--- src/rtl/mem_port_arbiter.sv ---
// mem_port_arbiter: shares the single-port memo between the CPU and DMA ports and decodes I/O at ADDR_IO.
// Define ARB_ROUND_ROBIN_EN to replace CPU priority and the MAX_HOLD starvation guard with alternating grants.

module mem_port_arbiter #(
   parameter int DATA_WIDTH = 8,
   parameter int ADDR_IO    = 252,
   parameter int MAX_HOLD   = 4
) (
   input  logic                  clk,
   input  logic                  reset,
   input  logic                  cpu_req,
   input  logic                  cpu_we,
   input  logic [DATA_WIDTH-1:0] cpu_addr,
   input  logic [DATA_WIDTH-1:0] cpu_wdata,
   output logic                  cpu_gnt,
   output logic                  cpu_rvalid,
   output logic [DATA_WIDTH-1:0] cpu_rdata,
   input  logic                  dma_req,
   input  logic                  dma_we,
   input  logic [DATA_WIDTH-1:0] dma_addr,
   input  logic [DATA_WIDTH-1:0] dma_wdata,
   output logic                  dma_gnt,
   output logic                  dma_rvalid,
   output logic [DATA_WIDTH-1:0] dma_rdata,
   output logic [DATA_WIDTH-1:0] mem_address,
   output logic [DATA_WIDTH-1:0] mem_data,
   output logic                  mem_wren,
   input  logic [DATA_WIDTH-1:0] mem_q,
   input  logic [DATA_WIDTH-1:0] E,
   output logic [DATA_WIDTH-1:0] S
);

   localparam logic [DATA_WIDTH-1:0] IO_ADDR = DATA_WIDTH'(ADDR_IO);

   typedef enum logic {
      OWNER_CPU = 1'b0,
      OWNER_DMA = 1'b1
   } owner_t;

   logic                  w_dmaWins;
   logic                  w_cpuGnt;
   logic                  w_dmaGnt;
   logic                  w_anyGnt;
   logic                  w_we;
   logic [DATA_WIDTH-1:0] w_addr;
   logic [DATA_WIDTH-1:0] w_wdata;
   logic                  w_isIo;
   logic [DATA_WIDTH-1:0] w_rspData;

   logic [DATA_WIDTH-1:0] r_lastAddr;
   logic                  r_pendValid;
   owner_t                r_pendOwner;
   logic                  r_pendIo;
   logic [DATA_WIDTH-1:0] r_eSample;
   logic [DATA_WIDTH-1:0] r_cpuRdata;
   logic [DATA_WIDTH-1:0] r_dmaRdata;

`ifdef ARB_ROUND_ROBIN_EN
   owner_t                r_last;
`else
   localparam logic [3:0] HOLD_MAX = 4'(MAX_HOLD);
   logic [3:0]            r_holdCnt;
`endif

   // Arbitration decides only whether DMA wins; the CPU takes every cycle DMA does not.
   always_comb begin
      w_dmaWins = 1'b0;
`ifdef ARB_ROUND_ROBIN_EN
      if (cpu_req && dma_req)
         w_dmaWins = (r_last == OWNER_CPU);
      else
         w_dmaWins = dma_req;
`else
      w_dmaWins = dma_req && (!cpu_req || (r_holdCnt == HOLD_MAX));
`endif
   end

   assign w_cpuGnt = reset && cpu_req && !w_dmaWins;
   assign w_dmaGnt = reset && dma_req && w_dmaWins;
   assign w_anyGnt = w_cpuGnt || w_dmaGnt;

   assign w_we     = w_dmaGnt ? dma_we    : cpu_we;
   assign w_addr   = w_dmaGnt ? dma_addr  : cpu_addr;
   assign w_wdata  = w_dmaGnt ? dma_wdata : cpu_wdata;
   assign w_isIo   = (w_addr == IO_ADDR);

   assign cpu_gnt     = w_cpuGnt;
   assign dma_gnt     = w_dmaGnt;
   assign mem_address = w_anyGnt ? w_addr : r_lastAddr;
   assign mem_data    = w_wdata;
   assign mem_wren    = w_anyGnt && w_we && !w_isIo;

   // I/O reads return the E value captured at the grant edge instead of memo's output.
   assign w_rspData  = r_pendIo ? r_eSample : mem_q;

   assign cpu_rvalid = r_pendValid && (r_pendOwner == OWNER_CPU);
   assign dma_rvalid = r_pendValid && (r_pendOwner == OWNER_DMA);
   assign cpu_rdata  = cpu_rvalid ? w_rspData : r_cpuRdata;
   assign dma_rdata  = dma_rvalid ? w_rspData : r_dmaRdata;

   always_ff @(posedge clk or negedge reset) begin
      if (!reset) begin
         S           <= '0;
         r_lastAddr  <= '0;
         r_pendValid <= 1'b0;
         r_pendOwner <= OWNER_CPU;
         r_pendIo    <= 1'b0;
         r_eSample   <= '0;
         r_cpuRdata  <= '0;
         r_dmaRdata  <= '0;
`ifdef ARB_ROUND_ROBIN_EN
         r_last      <= OWNER_CPU;
`else
         r_holdCnt   <= '0;
`endif
      end else begin
         if (w_anyGnt)
            r_lastAddr <= w_addr;

         r_pendValid <= w_anyGnt && !w_we;
         r_pendOwner <= w_dmaGnt ? OWNER_DMA : OWNER_CPU;
         r_pendIo    <= w_isIo;

         if (w_anyGnt && !w_we && w_isIo)
            r_eSample <= E;
         if (w_anyGnt && w_we && w_isIo)
            S <= w_wdata;

         // Capture the delivered response so rdata holds it once rvalid drops.
         if (cpu_rvalid)
            r_cpuRdata <= w_rspData;
         if (dma_rvalid)
            r_dmaRdata <= w_rspData;

`ifdef ARB_ROUND_ROBIN_EN
         if (w_anyGnt)
            r_last <= w_dmaGnt ? OWNER_DMA : OWNER_CPU;
`else
         if (w_dmaGnt || !dma_req)
            r_holdCnt <= '0;
         else if (w_cpuGnt && (r_holdCnt != HOLD_MAX))
            r_holdCnt <= r_holdCnt + 4'd1;
`endif
      end
   end

endmodule

--- config.mk ---
export PLATFORM = ihp-sg13g2
export DESIGN_NAME = mem_port_arbiter
export DESIGN_NICKNAME = d
export VERILOG_FILES = /design/src/rtl/mem_port_arbiter.sv
export SDC_FILE = /design/constraint.sdc
export NUM_CORES = 1
export LEC_CHECK = 0
export ABC_AREA = 1
export BUFFER_PORTS_ARGS = -buffer_cell sg13g2_buf_2
export CAP_MARGIN = 20
export CORE_MARGIN = 22
export CORE_UTILIZATION = 50
export DETAILED_ROUTE_END_ITERATION = 10
export GPL_TIMING_DRIVEN = 1
export PLACE_DENSITY = 0.81
export SYNTH_ARGS = -nofsm -noshare
export SYNTH_HDL_FRONTEND = slang
export SYNTH_SLANG_ARGS = --single-unit
--- constraint.sdc ---
create_clock -name clk -period 1.76 [get_ports clk]
set_clock_uncertainty 0.2 [all_clocks]
set_input_delay 0.264 -clock clk [delete_from_list [all_inputs] [get_ports clk]]
set_output_delay 0.264 -clock clk [all_outputs]
set_load 0.02 [all_outputs]
# Word-level counts from Yosys, hierarchy flattened
# Index checks and enable logic that the tools add are counted.
dict set report op_classes {
  n_addsub 1
  n_eq_ne 3
  n_mux 10
  n_bitwise 1
  n_reduce_logical 22
}
# cell count
set ops {}
lappend ops {{$mux W8} 6}
lappend ops {{$logic_and A1 B1 Y1} 13}
lappend ops {{$eq A8 B8 Y1 const B} 1}
lappend ops {{$mux W4} 2}
lappend ops {{$logic_not A1 Y1} 5}
lappend ops {{$add A4 B1 Y4 const B} 1}
lappend ops {{$eq A4 B3 Y1 const B} 1}
lappend ops {{$ne A4 B3 Y1 const B} 1}
lappend ops {{$logic_or A1 B1 Y1} 3}
lappend ops {{$mux W1} 2}
lappend ops {{$reduce_bool A2 Y1} 1}
lappend ops {{$not A1 Y1} 1}
dict set report totals {
  regBits 47
  inputBits 54
  output_inout_bits 45
  elab_cells 46
}

# Logic depth before layout (Yosys ltp)
# Gate-level depths: netlist (run 1).
dict set report logic_depth {
  ltp_word 8
  depth_mapped 15
}

# Worst setup path before layout (run 1)
# OpenSTA, ideal clock, no wires.
dict set report synth_path {
  kind {input to output}
  start {input port dma_req}
  end {output port mem_address[0]}
  arrival_time_ns 1.227
  setup_slack_ns 0.069
  cell_stages 6
  path_cell_list {inv_1 -> a21oi_1 -> nor3_1 -> nor2_2 -> buf_1 -> o21ai_1}
}
dict set report synth_between {
  elab_chain_len 5
}
# element line
set synth_lines {}
lappend synth_lines {{start: declaration} 18} ;# input logic dma_req,
lappend synth_lines {{$logic_and A1 B1 Y1} 74} ;# w_dmaWins = dma_req && (!cpu_req || (r_holdCnt == HOLD_MAX));
lappend synth_lines {{$logic_not A1 Y1} 78} ;# assign w_cpuGnt = reset && cpu_req && !w_dmaWins;
lappend synth_lines {{$logic_and A1 B1 Y1} 78}
lappend synth_lines {{named net cpu_gnt} 15} ;# output logic cpu_gnt,
lappend synth_lines {{$logic_or A1 B1 Y1} 80} ;# assign w_anyGnt = w_cpuGnt || w_dmaGnt;
lappend synth_lines {{$mux W8} -}
lappend synth_lines {{end: declaration} 25} ;# output logic [DATA_WIDTH-1:0] mem_address,
# The timed path passes the listed nets, and every way through them passes these cells.

# Final worst setup path (run 1)
dict set report layout_path {
  start {register r_holdCnt[0]}
  end {output port mem_address[1]}
}
dict set report layout_between {
  elab_chain_len 7
}
# element line
set layout_lines {}
lappend layout_lines {{start: declaration} 62} ;# logic [3:0] r_holdCnt;
lappend layout_lines {{start signal: assignment} 142} ;# r_holdCnt <= r_holdCnt + 4'd1;
lappend layout_lines {{$eq A4 B3 Y1 (*)} 74}
lappend layout_lines {{$logic_or A1 B1 Y1 (*)} 74}
lappend layout_lines {{$logic_and A1 B1 Y1 (*)} 74}
lappend layout_lines {{$logic_not A1 Y1} 78}
lappend layout_lines {{$logic_and A1 B1 Y1} 78}
lappend layout_lines {{$logic_or A1 B1 Y1} 80}
lappend layout_lines {{$mux W8 (*)} -}
# Mark *: on every way between the ends. The rest lies on a longest branch, timed or not.

==> results of run 1 <==
[worst reg2reg max path: cells and delay by family, from the launching register on]
family                 cells  stage delay, ns
DFF                        1            0.20
buffers and inverters     15            0.96
and+or+nand+nor            4            0.24
AOI/OAI and AO/OA          1            0.06
[flip-flops by register name, summed over array words and instances (netlist names)]
| signal | count |
|---|---|
| r_dmaRdata | 8 |
| r_pendValid | 1 |
| r_pendIo | 1 |
| r_cpuRdata | 8 |
| r_pendOwner | 1 |
| r_eSample | 8 |
| r_holdCnt | 4 |
| r_lastAddr | 8 |
| S | 8 |
[layer usage]
metal   up-vias  global-route usage (%)  wire [µm]
Metal5        -                       0          0
Metal3       52                    11.0       4380
Metal4        0                  0.0978        345
Metal2      991                    20.3       5800
Metal1     1193                       -          -
[layout by cell type (no fill, tap or decap)]
cell type and count:
nand2_1 47, nor3_1 1, nor4_1 1, nor2_1 2
nand3_1 21, buf_4 13, nand2b_1 2, nand3b_1 1
xor2_1 1, dfrbpq_1 43, inv_4 1, dfrbpq_2 4
nor3_2 1, a21oi_1 1, buf_2 104, dlygate4sd3_1 7
nand2_2 34, mux2_1 32, nand4_1 4, nor2_2 11
o21ai_1 10, a21oi_2 2, buf_1 42, nor2b_1 2
buf_8 8, nand2b_2 4, inv_2 1, inv_1 17
[power groups by stage]
stage	sequential (W)	combinational [W]	clock, W
3_3_place_gp	0.00166	0.000453	0
5_1_grt	0.00165	0.000560	0.000465
2_1_floorplan	0.00166	0.000249	0
3_5_place_dp	0.00166	0.000463	0
6_report	0.00165	0.000516	0.000416
4_1_cts	0.00165	0.000497	0.000431
[metrics by stage]
stage          utilization (%)  worst slack (ns)
3_5_place_dp              63.1            0.0476
5_1_grt                   72.3            -0.215
4_1_cts                   69.1           -0.0187
2_1_floorplan                -            0.0693
6_report                  72.3           -0.0788
3_3_place_gp              63.1            0.0516
[worst max path at each step]
stage / cells after the start / slack (ns) / to / start
6_report: 12 / -0.08 / mem_address[1] / r_holdCnt[0]
5_1_grt: 12 / -0.21 / mem_address[1] / r_holdCnt[0]
4_1_cts: 13 / -0.02 / mem_wren / r_holdCnt[2]
3_5_place_dp: 13 / 0.05 / S[4] / cpu_req
3_3_place_gp: 13 / 0.05 / S[7] / cpu_req
2_1_floorplan: 6 / 0.07 / mem_address[0] / dma_req
[layout make-up]
cell class | instances | share of cell area [%]
flip-flops and latches | 47 | 37.8
multi-input cells | 177 | 31.9
repair buffers | 165 | 26.4
clock buffers | 9 | 2.14
inverters | 18 | 1.72
clock inverters | 1 | 0.0891
[cell families (layout without fill, tap and decap cells)]
family	Yosys count	after routing	synth area share, %
xor+xnor	1	1	0.331
simple gates	131	131	25.6
mux	32	32	13.3
buf+inv	27	193	5.47
flops	47	47	52.5
compound gates	13	13	2.82
[timing repair]
action / 4_1_cts / 5_1_grt
hold buffers: 6 / 1
endpoints found under the hold margin: 6 / 1
gates resized for setup: 17 / 43
pin swaps: 12 / 22
setup buffers: 27 / 11
setup endpoints to repair: 16 / 35
==> results.txt, run 1 <==
r2r worst-path depth: 20
element type at the critical path end: primary output
worst-case clock buffer depth: 2
DRT antenna net count: 0
MaxCap Viol Count: 0
CTS tree: built
Die Area: 0.0189 mm²
Syn Std Cell Area: 0.00438 mm²
Mapped Cells: 251
initial antenna violation count: 0
row count: 24
FF+latch area: 0.00231 mm²
area of the multi-input gates: 0.00195 mm²
Post-Layout Inst Area: 0.00611 mm²
# Taps: 0
Detailed Routing Iterations Pass 1: 4
number of vias in the routed layout: 2236
fin nets: 472
number of antenna diodes: 0
YS warnings: 1
Wirelength per Cell: 25.2 µm
Leak: 197 nW
Tmin final: 1.84 ns
largest net degree at the start of global routing: 9
Hold Path Stages: 3
Post-Syn Area per Cell: 17.5 µm²
RR Endpoint: r_holdCnt[0]
clock slew at reported path FFs: 0.05 ns
failing checks: negative setup slack
CP max stage cell: dfrbpq_2
Post-synth top flop: dfrbpq_1
Yosys top cell area share: 52.5%
fmax: 544 MHz
Iter 0 DRT Violations: 155
Placed Area: 0.00533 mm²
# DRC: 0
Core Region: 0.00845 mm²
combinational power share: 20.0%
net switching power: 0.000529 W
critical path cell sequence: nor2_2 > nand2_2 > nand2_2 > buf_1 > nand2_2 > nor2_2 > nor2_2 > buf_8 > buf_8 > nand2_1 > o21ai_1 > buf_2
WP data required: 1.30 ns
vias in the first global route: 2371
most instantiated library cell after synthesis: nand2_1
CP startpoint kind: flip-flop
final hold vios: 0
slowest cell delay on critical path: 0.19 ns
total power: 0.00258 W
internal power component: 0.00205 W
top cells by count, synth: 71 x nand2_1, 47 x dfrbpq_1, 32 x mux2_1, 21 x nand3_1, 17 x inv_1
worst-path fanout max: 8
flops & latches, synth: 47
worst reg-to-reg setup slack: 0 ns
Clock Latency Late Sink: 0.23 ns
first-pass GRT wire length: 15800 µm
setup ws final: -0.0788 ns
Yosys top cell by area: dfrbpq_1
die width: 138 µm
pwr dens: 422 mW/mm²
Slew HR: 90.6%
Hold EP: r_eSample[2]
H-tree depth: 3
post-route insts no fill: 417
hold path start: E[2]
clock sink total: 47
Total GRT Usage: 7.54%
post-synth cell types: 23
total CTS buffers: 9
Placer Congestion: 0.564
Synth area leaders: dfrbpq_1 53%, mux2_1 13%, nand2_1 12%
sequential cell area fraction in the yosys report: 52.5%
Worst Hold Class: in -> reg
worst path arrival time: 1.37 ns
Initial Util: 51.9%
period utilization: 104%
WL final: 10500 µm
share of layout cells above drive strength 1: 43.9%
total gr overflow: 0
clock share of power: 16.1%
worst-case hold slack: 0.0115 ns
Worst Path Buf+Inv: 4
critical path's top delay family: simple AND/OR/NAND/NOR gates
I/O Buffers: 98
Area growth syn-to-layout: 39.4%
placed cell count: 364
sequential power share: 63.9%
Final setup violation count: 17
Chip Height: 138 µm
kind of critical path: reg -> out
total negative setup slack: -0.534 ns
max-fanout violation count: 0
syn nets: 305
RSZ-0062 raised after global routing: yes
Sw Ratio: 20.5%
DR vias/cell: 5.36
worst slew pin tran: 0.234 ns
run status: complete, but fails checks
I/O Pins: 99
max-slew violation count: 0
worst vdd ir: 4130 µV
hpwl dp: 7930 µm
Layout fillers: 373
CTS root buffer: buf_4
Critical R2R Launch: r_holdCnt[2]
Note: power is estimated with default switching activity, not from simulation.
==> inputs of run 2 (changes only) <==
--- a/config.mk
+++ b/config.mk
@@ -13,6 +13,8 @@
 export DETAILED_ROUTE_END_ITERATION = 10
 export GPL_TIMING_DRIVEN = 1
 export PLACE_DENSITY = 0.81
+export SKIP_CTS_REPAIR_TIMING = 1
+export SLEW_MARGIN = 25
 export SYNTH_ARGS = -nofsm -noshare
 export SYNTH_HDL_FRONTEND = slang
 export SYNTH_SLANG_ARGS = --single-unit
==> constraint.sdc (replaced) <==
create_clock -name clk -period 1.8 [get_ports clk]
set_clock_uncertainty 0.2 [all_clocks]
set_input_delay 0.27 -clock clk [delete_from_list [all_inputs] [get_ports clk]]
set_output_delay 0.27 -clock clk [all_outputs]
set_load 0.02 [all_outputs]
==> results.txt, run 2 (synthesis gave the netlist of run 1 again) <==
kind of critical path: reg -> out
MaxCap Viol Count: 0
CP max stage cell: dfrbpq_2
run status: complete, but fails checks
pwr dens: 420 mW/mm²
hpwl dp: 7830 µm
number of vias in the routed layout: 2168
Initial Util: 51.9%
highest metal used: Metal4
fin nets: 463
max-slew violation count: 0
Area growth syn-to-layout: 37.6%
Wirelength per Cell: 25.0 µm
final hold vios: 0
Clock Latency Late Sink: 0.22 ns
total CTS buffers: 9
critical path's top delay family: simple AND/OR/NAND/NOR gates
period utilization: 103%
max-fanout violation count: 0
Critical R2R Launch: r_holdCnt[2]
share of layout cells above drive strength 1: 39.5%
worst vdd ir: 3360 µV
hold path start: E[4]
Metal2 Wirelength: 5680 µm
Detailed Routing Iterations Pass 1: 4
worst-case hold slack: 0.0106 ns
WP data required: 1.33 ns
CTS root buffer: buf_4
Die Area: 0.0189 mm²
number of antenna diodes: 0
fmax: 541 MHz
critical path launch point: r_holdCnt[2]
Core Region: 0.00845 mm²
Slew HR: 90.7%
row count: 24
Placer Congestion: 0.562
Tmin final: 1.85 ns
worst slew pin tran: 0.234 ns
Worst Path Buf+Inv: 4
Total GRT Usage: 6.87%
largest net degree at the start of global routing: 9
WL final: 10200 µm
setup ws final: -0.0469 ns
worst path arrival time: 1.38 ns
Iter 0 DRT Violations: 155
Worst Hold Class: in -> reg
worst-path fanout max: 8
# DRC: 0
DRT antenna net count: 0
I/O Pins: 99
element type at the critical path end: primary output
Chip Height: 138 µm
die width: 138 µm
H-tree depth: 3
CP startpoint kind: flip-flop
I/O Buffers: 98
critical path cell sequence: inv_4 > nor2_2 > nand2_2 > nand2_2 > nand3_1 > buf_4 > buf_1 > nand2b_2 > nand2_1 > nor2_2 > nor2b_1 > buf_2
most frequent cells in the layout: 94 x buf_2, 62 x nand2_1, 44 x buf_1, 43 x dfrbpq_1, 31 x mux2_1
worst reg-to-reg setup slack: 0.11 ns
wire length on Metal4: 136 µm
vias in the first global route: 2220
DR vias/cell: 5.31
RSZ-0062 raised after global routing: yes
Final setup violation count: 11
failing checks: negative setup slack
worst-case clock buffer depth: 2
total power: 0.00253 W
most common cell after layout, fill and taps aside: buf_2
Metal3 wire len: 4380 µm
# Taps: 0
Finished Core Util: 71.3%
slowest cell delay on critical path: 0.21 ns
total gr overflow: 0
CTS tree: built
Leak: 198 nW
initial antenna violation count: 0
clock sink total: 47
clock slew at reported path FFs: 0.05 ns
first-pass GRT wire length: 14600 µm
==> run 2: changes by cell type in the layout (fill, tap and decap cells not counted), sizes merged <==
cell         change
dlygate4sd3      -5
buf              -4
==> run 2: final timing paths <==
path | endpoint | cells past startpoint
max | mem_wren | 12
min in group asynchronous | r_lastAddr[7] | 2
max reg2reg | r_eSample[6] | 16
max in group asynchronous | r_dmaRdata[7] | 5
min | r_eSample[4] | 3
min reg2reg | S[2] | 2
==> run 2: per-layer routing <==
metal   vias up  global-route usage [%]
Metal4        0                       0
Metal3       28                    11.1
Metal2      968                    17.2
Metal5        -                       0
Metal1     1172                       -
==> run 2: worst min-delay path: stages <==
cell     delay (ns)
buf_2          0.06
nand3_1        0.04
nand2_1        0.04
==> run 2: layout make-up <==
type | count | area (µm²)
fillers | 395 | 2420
flip-flops and latches | 47 | 2310
multi-input cells | 177 | 1890
repair buffers | 156 | 1590
clock buffers | 9 | 131
inverters | 18 | 105
clock inverters | 1 | 5.44
==> run 2: through the flow <==
stage,instances,setup WS (ns),setup TNS (ns),cell area (µm²)
finish,408,-0.0469,-0.237,6030
global route,408,-0.164,-2.00,6030
CTS,376,-0.146,-1.16,5480
detailed placement,366,0.106,0,5350
global placement,366,0.122,0,5350
floorplan,251,0.0973,0,4380
==> run 2: where the power goes <==
part / total [W] / internal [W] / switching [W]
Combinational: 0.000512 / 0.000247 / 0.000265
Clock: 0.000406 / 0.000186 / 0.000220
Sequential: 0.00161 / 0.00158 / 0.0000294
==> inputs of run 3 (changes only) <==
--- a/config.mk
+++ b/config.mk
@@ -8,13 +8,14 @@
 export ABC_AREA = 1
 export BUFFER_PORTS_ARGS = -buffer_cell sg13g2_buf_2
 export CAP_MARGIN = 20
+export CORE_ASPECT_RATIO = 1.2
 export CORE_MARGIN = 22
 export CORE_UTILIZATION = 50
 export DETAILED_ROUTE_END_ITERATION = 10
 export GPL_TIMING_DRIVEN = 1
 export PLACE_DENSITY = 0.81
 export SKIP_CTS_REPAIR_TIMING = 1
-export SLEW_MARGIN = 25
+export SLEW_MARGIN = 15
 export SYNTH_ARGS = -nofsm -noshare
 export SYNTH_HDL_FRONTEND = slang
 export SYNTH_SLANG_ARGS = --single-unit
==> results.txt, run 3 (synthesis gave the netlist of run 1 again) <==
run status: complete, but fails checks
failing checks: negative setup slack
sequential power share: 64.1%
DRT antenna net count: 0
fin nets: 459
worst vdd ir: 4540 µV
worst slew pin tran: 0.249 ns
WP data required: 1.33 ns
Slew HR: 90.1%
WL final: 10300 µm
# DRC: 0
Total GRT Usage: 7.03%
pwr dens: 425 mW/mm²
largest net degree at the start of global routing: 9
DR vias/cell: 5.41
hpwl dp: 8070 µm
total CTS buffers: 9
final hold vios: 0
clock share of power: 16.1%
setup ws final: -0.110 ns
total gr overflow: 0
share of layout cells above drive strength 1: 38.1%
Clock Latency Late Sink: 0.24 ns
Final setup violation count: 15
worst reg-to-reg setup slack: 0.08 ns
worst-case clock buffer depth: 2
Layout fillers: 375
internal power component: 0.00200 W
first-pass GRT wire length: 14200 µm
Critical R2R Launch: r_holdCnt[2]
die width: 129 µm
RR Endpoint: S[2]
Leak: 199 nW
Core Region: 0.00835 mm²
vias in the first global route: 2121
H-tree depth: 3
Detailed Routing Iterations Pass 1: 4
most common cell after layout, fill and taps aside: buf_2
# Taps: 0
CP dominant cell by count: nand2_2
post-route insts no fill: 404
Wirelength per Cell: 25.4 µm
Placer Congestion: 0.568
Chip Height: 147 µm
total power: 0.00251 W
slowest cell delay on critical path: 0.20 ns
element type at the critical path end: primary output
clock sink total: 47
Iter 0 DRT Violations: 107
number of vias in the routed layout: 2185
area of the multi-input gates: 0.00186 mm²
fmax: 524 MHz
net switching power: 0.000507 W
worst-path fanout max: 8
Worst Hold Class: in -> reg
Setup WS pre-CTS: 0.0582 ns
most frequent cells in the layout: 95 x buf_2, 66 x nand2_1, 44 x dfrbpq_1, 40 x buf_1, 30 x mux2_1
worst path arrival time: 1.44 ns
period utilization: 106%
Area growth syn-to-layout: 34.9%
MaxCap Viol Count: 0
CP max stage cell: dfrbpq_2
number of antenna diodes: 0
placed cell count: 365
Setup crit end: mem_wren
critical path launch point: r_holdCnt[2]
initial antenna violation count: 0
FF+latch area: 0.00231 mm²
combinational power share: 19.8%
clock slew at reported path FFs: 0.05 ns
kind of critical path: reg -> out
r2r worst-path depth: 14
Die Area: 0.0190 mm²
RSZ-0062 raised after global routing: yes
row count: 26
worst-case hold slack: 0.0104 ns
max-slew violation count: 0
Tmin final: 1.91 ns
critical path cell sequence: inv_4 > nor2_2 > nand2_2 > nand2_2 > nand3_1 > buf_4 > nand2b_2 > nand2_2 > nor2_2 > nand2_2 > nor2_2 > nor2b_1 > buf_2
I/O Pins: 99
CTS tree: built
CTS root buffer: buf_4
max-fanout violation count: 0
Sw Ratio: 20.2%
I/O Buffers: 98
Initial Util: 52.5%
CP startpoint kind: flip-flop
[run 3: changes by cell type in the layout (fill, tap and decap cells not counted), sizes merged]
cell | previous run | this run
buf | 163 | 156
dlygate4sd3 | 2 | 5
[run 3: layout make-up]
cell class	count	area share, %
Clock buffer	9	2.21
Clock inverter	1	0.0921
Multi-Input combinational cell	177	31.5
Sequential cell	47	39.0
Inverter	18	1.84
Timing Repair Buffer	152	25.3
[run 3: worst min path at each step]
stage,start,end,depth (start not counted)
2_1_floorplan,r_eSample[0],r_eSample[0],2
3_3_place_gp,S[5],S[5],2
3_5_place_dp,r_eSample[6],r_eSample[6],2
4_1_cts,E[6],r_eSample[6],3
5_1_grt,E[2],r_eSample[2],3
6_report,E[7],r_eSample[7],3
[run 3: routing by layer]
metal	wire length (µm)	vias to the layer above	GRT usage [%]
Metal1	-	1168	-
Metal5	0	-	0
Metal2	5760	974	18.2
Metal3	4290	43	10.7
Metal4	210	0	0
[run 3: stage by stage]
stage	util, %	instance area [µm²]	setup TNS [ns]
after floorplan	-	4380	0
after global placement	63.9	5340	0
after detailed placement	63.9	5340	0
after CTS	65.5	5470	-1.40
after global routing	70.8	5910	-3.33
final	70.8	5910	-0.851
[run 3: worst max-delay path: cells and delay by family, from the launching register on]
| kind | cells | cell delay, ns |
|---|---|---|
| buf+inv | 3 | 0.27 |
| simple gates | 10 | 0.73 |
| flops | 1 | 0.20 |
[run 3: power by group through the flow]
stage / Clock, W / Sequential, W / Combinational (W)
finish: 0.000403 / 0.00161 / 0.000498
global placement: 0 / 0.00162 / 0.000443
CTS: 0.000411 / 0.00161 / 0.000453
floorplan: 0 / 0.00162 / 0.000244
detailed placement: 0 / 0.00163 / 0.000450
global route: 0.000449 / 0.00161 / 0.000537
